$ cat src/rtl/example_fsm.sv
// Moore sequence detector for the serial pattern 1,1,0,1 (overlapping occurrences allowed).
// y is high for the single state that follows a completed pattern.
module example_fsm (
    input  logic clk,
    input  logic reset,
    input  logic x,
    output logic y
);

    typedef enum logic [2:0] {
        S0    = 3'd0,
        S1    = 3'd1,
        S11   = 3'd2,
        S110  = 3'd3,
        S1101 = 3'd4
    } state_t;

    state_t state;
    state_t state_next;

    always_ff @(posedge clk or posedge reset) begin
        if (reset) begin
            state <= S0;
        end else begin
            state <= state_next;
        end
    end

    // Each state is the longest received suffix that is also a prefix of 1101.
    always_comb begin
        state_next = S0;
        case (state)
            S0:      state_next = x ? S1    : S0;
            S1:      state_next = x ? S11   : S0;
            S11:     state_next = x ? S11   : S110;
            S110:    state_next = x ? S1101 : S0;
            S1101:   state_next = x ? S11   : S0;
            default: state_next = S0;
        endcase
    end

    always_comb begin
        y = 1'b0;
        if (state == S1101) begin
            y = 1'b1;
        end
    end

endmodule

$ cat config.mk
export PLATFORM = ihp-sg13g2
export DESIGN_NAME = example_fsm
export DESIGN_NICKNAME = d
export VERILOG_FILES = /design/src/rtl/example_fsm.sv
export SDC_FILE = /design/constraint.sdc
export NUM_CORES = 1
export LEC_CHECK = 0
export ABC_AREA = 0
export ABC_CLOCK_PERIOD_IN_PS = 800
export BUFFER_PORTS_ARGS = -buffer_cell sg13g2_buf_2
export CORE_AREA = 18 18 81 84
export CTS_CLUSTER_SIZE = 4
export DETAILED_ROUTE_END_ITERATION = 8
export DIE_AREA = 0 0 99 102
export MAX_ROUTING_LAYER = Metal4
export SYNTH_ARGS = -nofsm -noshare
export SYNTH_HDL_FRONTEND = slang
export SYNTH_SLANG_ARGS = --single-unit
$ cat constraint.sdc
create_clock -name clk -period 0.8 [get_ports clk]
set_input_delay 0.08 -clock clk [delete_from_list [all_inputs] [get_ports clk]]
set_output_delay 0.08 -clock clk [all_outputs]
set_load 0.1 [all_outputs]
==> summary.md, run 1 <==
| Metric | Value |
|---|---|
| Largest fanout on the critical path | `5` |
| Clock latency on the worst-skew pair | `about 130 ps` |
| Count of hold-fix buffers inserted at cts | `0` |
| Headroom to the max-slew limit | `95.4%` |
| Post-Route Setup TNS | `0 ps` |
| H-tree Lvls | `1` |
| Total CTS buffers | `3` |
| Leak | `around 230 nW` |
| First-pass GRT wire length | `roughly 670 µm` |
| Syn Area/Cell | `between 15 and 20 µm²` |
| Startpoint Class | `flop` |
| Crit Path Class | `flop to primary output` |
| Largest net degree at the start of global routing | `6` |
| Die width | `99 µm` |
| Final antenna-violating net count | `0` |
| Endpoints failing setup | `0` |
| Core area | `0.00401 mm²` |
| Final Max Slew Viols | `0` |
| Floorplan row count | `17` |
| IO Port Bufs | `3` |
| Slowest cell on crit path | `dfrbpq_1` |
| Synthesized area | `249 µm²` |
| Hold crit path type | `input port to flop` |
| GPL Wtd Cong | `around 0.56` |
| DRT Wirelength | `463 µm` |
| CTS tree | `built` |
| Starting Density | `6.20%` |
| Maximum vdd drop | `~6.3 mV` |
| Most frequent cells in the layout | `5 x buf_2, 2 x inv_1, 2 x dfrbpq_1` |
| Final Critical Period | `between 700 and 800 ps` |
| Synth Register Bits | `3` |
| Final Skew | `0.259 ps` |
| Max-fanout violation count | `0` |
| Aggregate global routing overflow | `0` |
| RSZ-0062 raised after global routing | `no` |
| Postcts setup bufs | `0` |
| Least-Margin Pin Slew | `roughly 110 ps` |
| Syn nets | `16` |
| Cells after synthesis | `13` |
| Final period utilization | `between 90% and 100%` |
| Die height | `between 100 and 150 µm` |
| YS warnings | `1` |
| CP Cell Sequence | `nor3_2 -> buf_4` |
| Gr usage total | `about 1.1%` |
| Reg with most FFs | `state` |
| PwrDens | `between 1500 and 2000 mW/mm²` |
| CTS clock-pin slew for the worst setup and hold paths | `roughly 30 ps` |
| Max reg flops | `3` |
| Antenna violations before repair | `0` |
| Die area | `roughly 0.01 mm²` |
| Routed len/inst | `around 23 µm` |
| Sequential element share of the synthesized area | `just under 60%` |
| Via density | `roughly 5.2` |
| Max_cap viols | `0` |
| Root Buffer | `buf_2` |
| Final nets | `24` |
| Tap cells | `0` |
| Vias post-DR | `~100` |
| WP data required | `720 ps` |
| Vias in the first global route | `105` |
| Max incr delay on CP | `220 ps` |
| Syn-to-layout area delta | `30.7%` |
| Top flop regs | `state x3` |
| I/O pin count | `4` |
| WP data arrival | `approximately 650 ps` |
| TritonCTS Sinks | `3` |
| Post-synthesis cell type count | `9` |
| Pre-Repair DR Iteration Count | `2` |
| DRC | `0` |
| Hold Vio Cnt, Final | `0` |
| Most common cell after layout, fill and taps aside | `buf_2` |
| CTS Buffer Depth | `2` |
| Utilization after layout | `8.10%` |
| Status | `finished clean` |
| # diodes | `0` |
| Fmax | `between 1000 and 1500 MHz` |
| Detailed Place HPWL | `about 360 µm` |
| Iter 0 DRT Violations | `20` |
| Layout cell share with drive strength beyond 1 | `between 40% and 50%` |
| CP Capture Type | `primary output` |
## final cells by class
type	count	area, µm²
repair buffers	3	32.7
fillers	318	3690
inverters	2	12.7
clock buffers	3	27.2
clock inverters	1	5.44
multi-input cells	8	98.0
flip-flops and latches	3	149
## path summary, 6_finish.rpt
kind | slack, ps | cells past startpoint | to | from
setup / recovery | 70 | 2 | y | state[1]
hold / removal | 130 | 2 | state[2] | x
setup reg to reg | 170 | 3 | state[1] | state[0]
hold reg to reg | 280 | 1 | state[0] | state[2]
max in group asynchronous | 590 | 2 | state[1] | reset
min in group asynchronous | 190 | 2 | state[2] | reset
## timing repair
| item | CTS | global route |
|---|---|---|
| hold endpoints to repair | 0 | 0 |
| gates resized for setup | 0 | 1 |
| endpoints found under the setup margin | 0 | 1 |
## routing by layer
layer | track usage (%) | up-vias | wire length, µm | share of wire [%]
Metal1 | - | 59 | - | -
Metal2 | 1.50 | 45 | 182 | 39
Metal3 | 1.64 | 0 | 281 | 61
Metal4 | 0 | 0 | 0 | 0
Metal5 | - | - | 0 | 0
## metrics by stage
| stage | power, W | setup WS [ps] | instance area (µm²) | cells | hold slack [ps] |
|---|---|---|---|---|---|
| 2_1_floorplan | 0.000386 | 1.78 | 259 | 13 | 185 |
| 3_3_place_gp | 0.000403 | 183 | 287 | 16 | 266 |
| 3_5_place_dp | 0.000414 | 147 | 287 | 16 | 271 |
| 4_1_cts | 0.000540 | 11.9 | 319 | 20 | 129 |
| 5_1_grt | 0.000564 | 22.0 | 325 | 20 | 138 |
| 6_report | 0.000535 | 65.6 | 325 | 20 | 134 |
## synthesized netlist by cell type
cell type,instances,area share (%)
dfrbpq_1,3,59
inv_1,2,4.4
nor3_1,2,7.3
and4_1,1,5.8
nand2_1,1,2.9
nand3b_1,1,5.1
o21ai_1,1,3.6
xnor2_1,1,5.8
xor2_1,1,5.8
## worst max-delay path, delay by kind of cell (launching register included)
family	cells	cell delay, ps
flops	1	220
buf+inv	1	180
simple gates	1	110
## where the power goes
| group | internal, W | switching (W) |
|---|---|---|
| registers | 0.000276 | 0.0000427 |
| clock network | 0.0000768 | 0.0000475 |
| logic | 0.0000478 | 0.0000434 |
| total | 0.000401 | 0.000134 |
## cells by family after synthesis
| logic type | after synthesis | synth area share, % |
|---|---|---|
| AND/OR/NAND/NOR | 5 | 21.2 |
| flip-flops | 3 | 59.1 |
| XOR/XNOR | 2 | 11.7 |
| buffers and inverters | 2 | 4.38 |
| AO/OA/AOI/OAI | 1 | 3.65 |
No activity file was read; power rests on OpenSTA's default activity.
==> run 2, diff against run 1 <==
==> constraint.sdc (replaced) <==
create_clock -name clk -period 0.8 [get_ports clk]
set_input_delay 0.16 -clock clk [delete_from_list [all_inputs] [get_ports clk]]
set_output_delay 0.16 -clock clk [all_outputs]
set_load 0.1 [all_outputs]
==> run 2 against run 1 <==
Clock skew about the same. Non-clock buffer count up 3. Critical path depth grew 1. Cell area grew 12%. Fmax decreased by 4.1%. Routed wire length up 17%. Core utilization increased by 0.95 points. Die area did not move. Register-to-register slack worse by 90 ps. Power grew 5.6%. Combinational power rose by 17%. Worst hold slack improved by 83 ps.
==> summary.md, run 2 (synthesis gave the netlist of run 1 again) <==
| Metric | Value |
|---|---|
| H-tree Lvls | `1` |
| Hold Crit Depth | `3` |
| Total CTS buffers | `3` |
| Final antenna-violating net count | `0` |
| CP Cell Sequence | `inv_4 -> nor3_2 -> buf_8` |
| Vias post-DR | `approximately 110` |
| Reg-to-reg slack, setup | `80 ps` |
| WP data required | `640 ps` |
| Post-route setup slack | `roughly 34 ps` |
| CTS Buffer Depth | `2` |
| Layout cell share with drive strength beyond 1 | `between 40% and 50%` |
| Top delay family on crit path | `flip-flops` |
| Hold EP | `state[1]` |
| Slowest cell on crit path | `dfrbpq_2` |
| Final Max Slew Viols | `0` |
| Pre-Repair DR Iteration Count | `2` |
| Crit Path Class | `flop to primary output` |
| Antenna violations before repair | `0` |
| Most common cell after layout, fill and taps aside | `buf_2` |
| Dpl cells | `16` |
| Aggregate global routing overflow | `0` |
| Worst r2r dst | `state[1]` |
| Maximum vdd drop | `roughly 1.6 mV` |
| Final-layout fill cell count | `around 310` |
| Max_cap viols | `0` |
| Core area | `around 0.004 mm²` |
| Startpoint Class | `flop` |
| First-pass GRT wire length | `approximately 730 µm` |
| Status | `finished clean` |
| Reg2Reg Depth | `5` |
| Final nets | `27` |
| Detailed Place HPWL | `347 µm` |
| Gr usage total | `1.22%` |
| Post-Route Setup TNS | `0 ps` |
| Clock latency on the worst-skew pair | `140 ps` |
| Fmax | `1310 MHz` |
| Starting Density | `under 10%` |
| Layout Cells excl Fill | `23` |
| DRC | `0` |
| FF/Latch Area | `approximately 150 µm²` |
| Multi-input logic area | `between 90 and 100 µm²` |
| Hold crit path type | `input port to flop` |
| CTS clock-pin slew for the worst setup and hold paths | `approximately 30 ps` |
| TritonCTS Sinks | `3` |
| Headroom to the max-slew limit | `roughly 96%` |
| CP bufs+invs | `2` |
| RR Startpoint | `state[2]` |
| GPL Wtd Cong | `0.556` |
| PwrDens | `around 1600 mW/mm²` |
| Final Critical Period | `766 ps` |
| Final period utilization | `a little over nine tenths` |
| RSZ-0062 raised after global routing | `yes` |
| Least-Margin Pin Slew | `101 ps` |
| CP Capture Type | `primary output` |
| Hold path startpoint | `x` |
| Top flop regs | `state x3` |
| Max-fanout violation count | `0` |
| Reg with most FFs | `state` |
| Syn-to-layout area delta | `46.0%` |
| Via density | `approximately 4.7` |
| DRT Wirelength | `approximately 540 µm` |
| CTS tree | `built` |
| IO Port Bufs | `3` |
| Largest fanout on the critical path | `3` |
| Die width | `a little under 100 µm` |
| Endpoints failing setup | `0` |
| Vias in the first global route | `around 110` |
| I/O pin count | `4` |
| Count of hold-fix buffers inserted at cts | `0` |
| Max reg flops | `3` |
| Pre-CTS setup slack | `around 120 ps` |
| Tap cells | `0` |
| Routed len/inst | `~24 µm` |
| Largest net degree at the start of global routing | `6` |
| Final Skew | `0.523 ps` |
| Hold Vio Cnt, Final | `0` |
| Leak | `228 nW` |
| Most frequent cells in the layout | `5 x buf_2, 3 x buf_1, 3 x dfrbpq_2` |
| WP data arrival | `~610 ps` |
| Max incr delay on CP | `around 200 ps` |
| # diodes | `0` |
| Floorplan row count | `17` |
| Root Buffer | `buf_2` |
| Iter 0 DRT Violations | `8` |
| WP depth | `3` |
| Die height | `between 100 and 150 µm` |
| Tot Pwr | `0.000564 W` |
| Die area | `just over 0.01 mm²` |
[run 2: through the flow]
step	hold slack, ps	area (µm²)	util, %
2_1_floorplan	256	263	-
3_3_place_gp	266	290	7.24
3_5_place_dp	274	290	7.24
4_1_cts	212	328	8.19
5_1_grt	224	363	9.05
6_report	218	363	9.05
[run 2: timing repair]
item                       CTS  global route
pin swaps                    0             1
resized for setup            1             2
setup endpoints to repair    1             1
setup buffers                0             3
gates cloned                 0             0
[run 2: tightest hold or removal path, stage by stage]
cell and delay [ps]:
buf_2 70, nand2_1 40, o21ai_1 50
[run 2: worst max-delay path by stage]
stage / startpoint / end / slack [ps]
after floorplan: state[2] / y / -70
after global placement: state[2] / y / 120
after detailed placement: state[2] / y / 120
after CTS: state[2] / y / 4
after global routing: state[1] / y / -10
final: state[2] / y / 30
[run 2: where the power goes]
| group | internal (W) | total (W) | switching [W] |
|---|---|---|---|
| combinational | 0.0000593 | 0.000107 | 0.0000478 |
| sequential | 0.000285 | 0.000332 | 0.0000468 |
| clock | 0.0000768 | 0.000126 | 0.0000487 |
| total | 0.000421 | 0.000564 | 0.000143 |
[run 2: layout make-up]
class | instances | area share [%]
clock buffer | 3 | 7.50
clock inverter | 1 | 1.50
inverter | 2 | 4.50
multi-input combinational | 8 | 27.0
sequential | 3 | 42.0
timing repair buffer | 6 | 17.5
[run 2: routing by layer]
metal   vias up  global-route usage [%]  wire length, µm
Metal3        0                    1.67              255
Metal5        -                       -                0
Metal2       40                    1.88              288
Metal1       67                       -                -
Metal4        0                       0                0
==> run 3, diff against run 2 <==
--- a/config.mk
+++ b/config.mk
@@ -13,6 +13,7 @@
 export DETAILED_ROUTE_END_ITERATION = 8
 export DIE_AREA = 0 0 99 102
 export MAX_ROUTING_LAYER = Metal4
+export SETUP_SLACK_MARGIN = 0.4
 export SYNTH_ARGS = -nofsm -noshare
 export SYNTH_HDL_FRONTEND = slang
 export SYNTH_SLANG_ARGS = --single-unit
==> run 3 against run 2 <==
Sequential share of layout area fell by 6.4 points. Non-clock buffer count grew 5. Sequential power fell by 6%. Worst hold slack improved by 12 ps. Worst setup slack improved by 16 ps. Clock skew about the same. Die area unchanged. Critical endpoint unchanged. Largest cell class unchanged.
==> summary.md, run 3 (synthesis gave the netlist of run 1 again) <==
| Metric | Value |
|---|---|
| Hold Crit Depth | `2` |
| RR Startpoint | `state[2]` |
| DRT Wirelength | `approximately 600 µm` |
| CTS tree | `built` |
| Top flop regs | `state x3` |
| CTS clock-pin slew for the worst setup and hold paths | `~30 ps` |
| I/O pin count | `4` |
| Die height | `between 100 and 150 µm` |
| CP bufs+invs | `2` |
| Least-Margin Pin Slew | `around 100 ps` |
| Via density | `4.39` |
| H-tree Lvls | `1` |
| Top delay family on crit path | `flip-flops` |
| Final Critical Period | `roughly 750 ps` |
| Root Buffer | `buf_2` |
| Floorplan row count | `17` |
| Reg2Reg Depth | `5` |
| Total CTS buffers | `3` |
| Final Max Slew Viols | `0` |
| Vias post-DR | `~120` |
| Largest net degree at the start of global routing | `6` |
| CTS Buffer Depth | `2` |
| Pre-Repair DR Iteration Count | `2` |
| Layout Cells excl Fill | `28` |
| Crit Path Class | `flop to primary output` |
| Crit. Startpoint | `state[2]` |
| CP Capture Type | `primary output` |
| RSZ-0062 raised after global routing | `yes` |
| Tap cells | `0` |
| Max_cap viols | `0` |
| # diodes | `0` |
| Max-fanout violation count | `0` |
| Headroom to the max-slew limit | `approximately 96%` |
| CP Cell Sequence | `inv_4 -> nor3_2 -> buf_8` |
| Final antenna-violating net count | `0` |
| Antenna violations before repair | `0` |
| Maximum vdd drop | `0.954 mV` |
| Final period utilization | `a little over nine tenths` |
| Core area | `around 0.004 mm²` |
| Dpl cells | `16` |
| Startpoint Class | `flop` |
| Max incr delay on CP | `200 ps` |
| DRC | `0` |
| Max reg flops | `3` |
| PwrDens | `~1500 mW/mm²` |
| Hold Vio Cnt, Final | `0` |
| Reg with most FFs | `state` |
| Slowest cell on crit path | `dfrbpq_2` |
| Syn-to-layout area delta | `72.3%` |
| Hold path startpoint | `x` |
| Die width | `just under 100 µm` |
| WP data required | `640 ps` |
| Final nets | `32` |
| TritonCTS Sinks | `3` |
| Leak | `around 220 nW` |
| Fmax | `approximately 1300 MHz` |
| Iter 0 DRT Violations | `7` |
| First-pass GRT wire length | `roughly 680 µm` |
| Final Skew | `~0.85 ps` |
| Pre-CTS setup slack | `about 110 ps` |
| Largest fanout on the critical path | `2` |
| GPL Wtd Cong | `about 0.56` |
| Post-route setup slack | `between 50 and 60 ps` |
| Vias in the first global route | `~110` |
| Die area | `a little over 0.01 mm²` |
| Starting Density | `slightly above 6%` |
| WP data arrival | `between 500 and 600 ps` |
| Most frequent cells in the layout | `8 x buf_2, 4 x buf_1, 3 x dfrbpq_2` |
| Layout cell share with drive strength beyond 1 | `between 50 and 60%` |
| Hold crit path type | `input port to flop` |
| Endpoints failing setup | `0` |
| Most common cell after layout, fill and taps aside | `buf_2` |
| Aggregate global routing overflow | `0` |
| Status | `finished clean` |
| Clock latency on the worst-skew pair | `140 ps` |
| WP depth | `3` |
| Routed len/inst | `21.5 µm` |
| IO Port Bufs | `3` |
| Gr usage total | `1.11%` |
## run 3: per-stage QoR
stage	total power [W]	hold WS [ps]	util (%)	setup TNS (ps)	instance area, µm²
after detailed placement	0.000419	272	7.24	0	290
after floorplan	0.000394	255	-	-65.4	263
after CTS	0.000563	210	8.87	0	356
final	0.000635	229	10.7	0	428
after global placement	0.000411	264	7.24	0	290
after global routing	0.000672	223	10.7	0	428
## run 3: final timing paths
| kind | slack (ps) | to |
|---|---|---|
| setup / recovery | 50 | y |
| hold / removal | 230 | state[2] |
| setup reg to reg | 80 | state[1] |
| hold reg to reg | 360 | state[0] |
| max in group asynchronous | 510 | state[1] |
| min in group asynchronous | 260 | state[2] |
## run 3: final cells by class
class	count	area, µm²
Fill cell	318	3580
Inverter	2	16.3
Multi-Input combinational cell	8	105
Clock inverter	1	5.44
Clock buffer	3	27.2
Timing Repair Buffer	11	122
Sequential cell	3	152
## run 3: timing repair
| item | CTS | global route |
|---|---|---|
| gates resized for setup | 3 | 6 |
| pin swaps | 1 | 3 |
| setup endpoints to repair | 4 | 4 |
| hold buffers | 0 | 0 |
| gates cloned | 0 | 0 |
| setup buffers | 2 | 6 |
## run 3: per-layer routing
layer / wire [µm] / share of wire, % / track usage, % / up-vias
Metal1: - / - / - / 77
Metal2: 323 / 54 / 1.74 / 46
Metal3: 279 / 46 / 1.49 / 0
Metal4: 0 / 0 / 0 / 0
Metal5: 0 / 0 / - / -
## run 3: power by group
part,switching [W],internal (W),total [W]
sequential,0.0000286,0.000284,0.000313
clock,0.0000503,0.0000768,0.000127
combinational,0.0000851,0.000109,0.000194
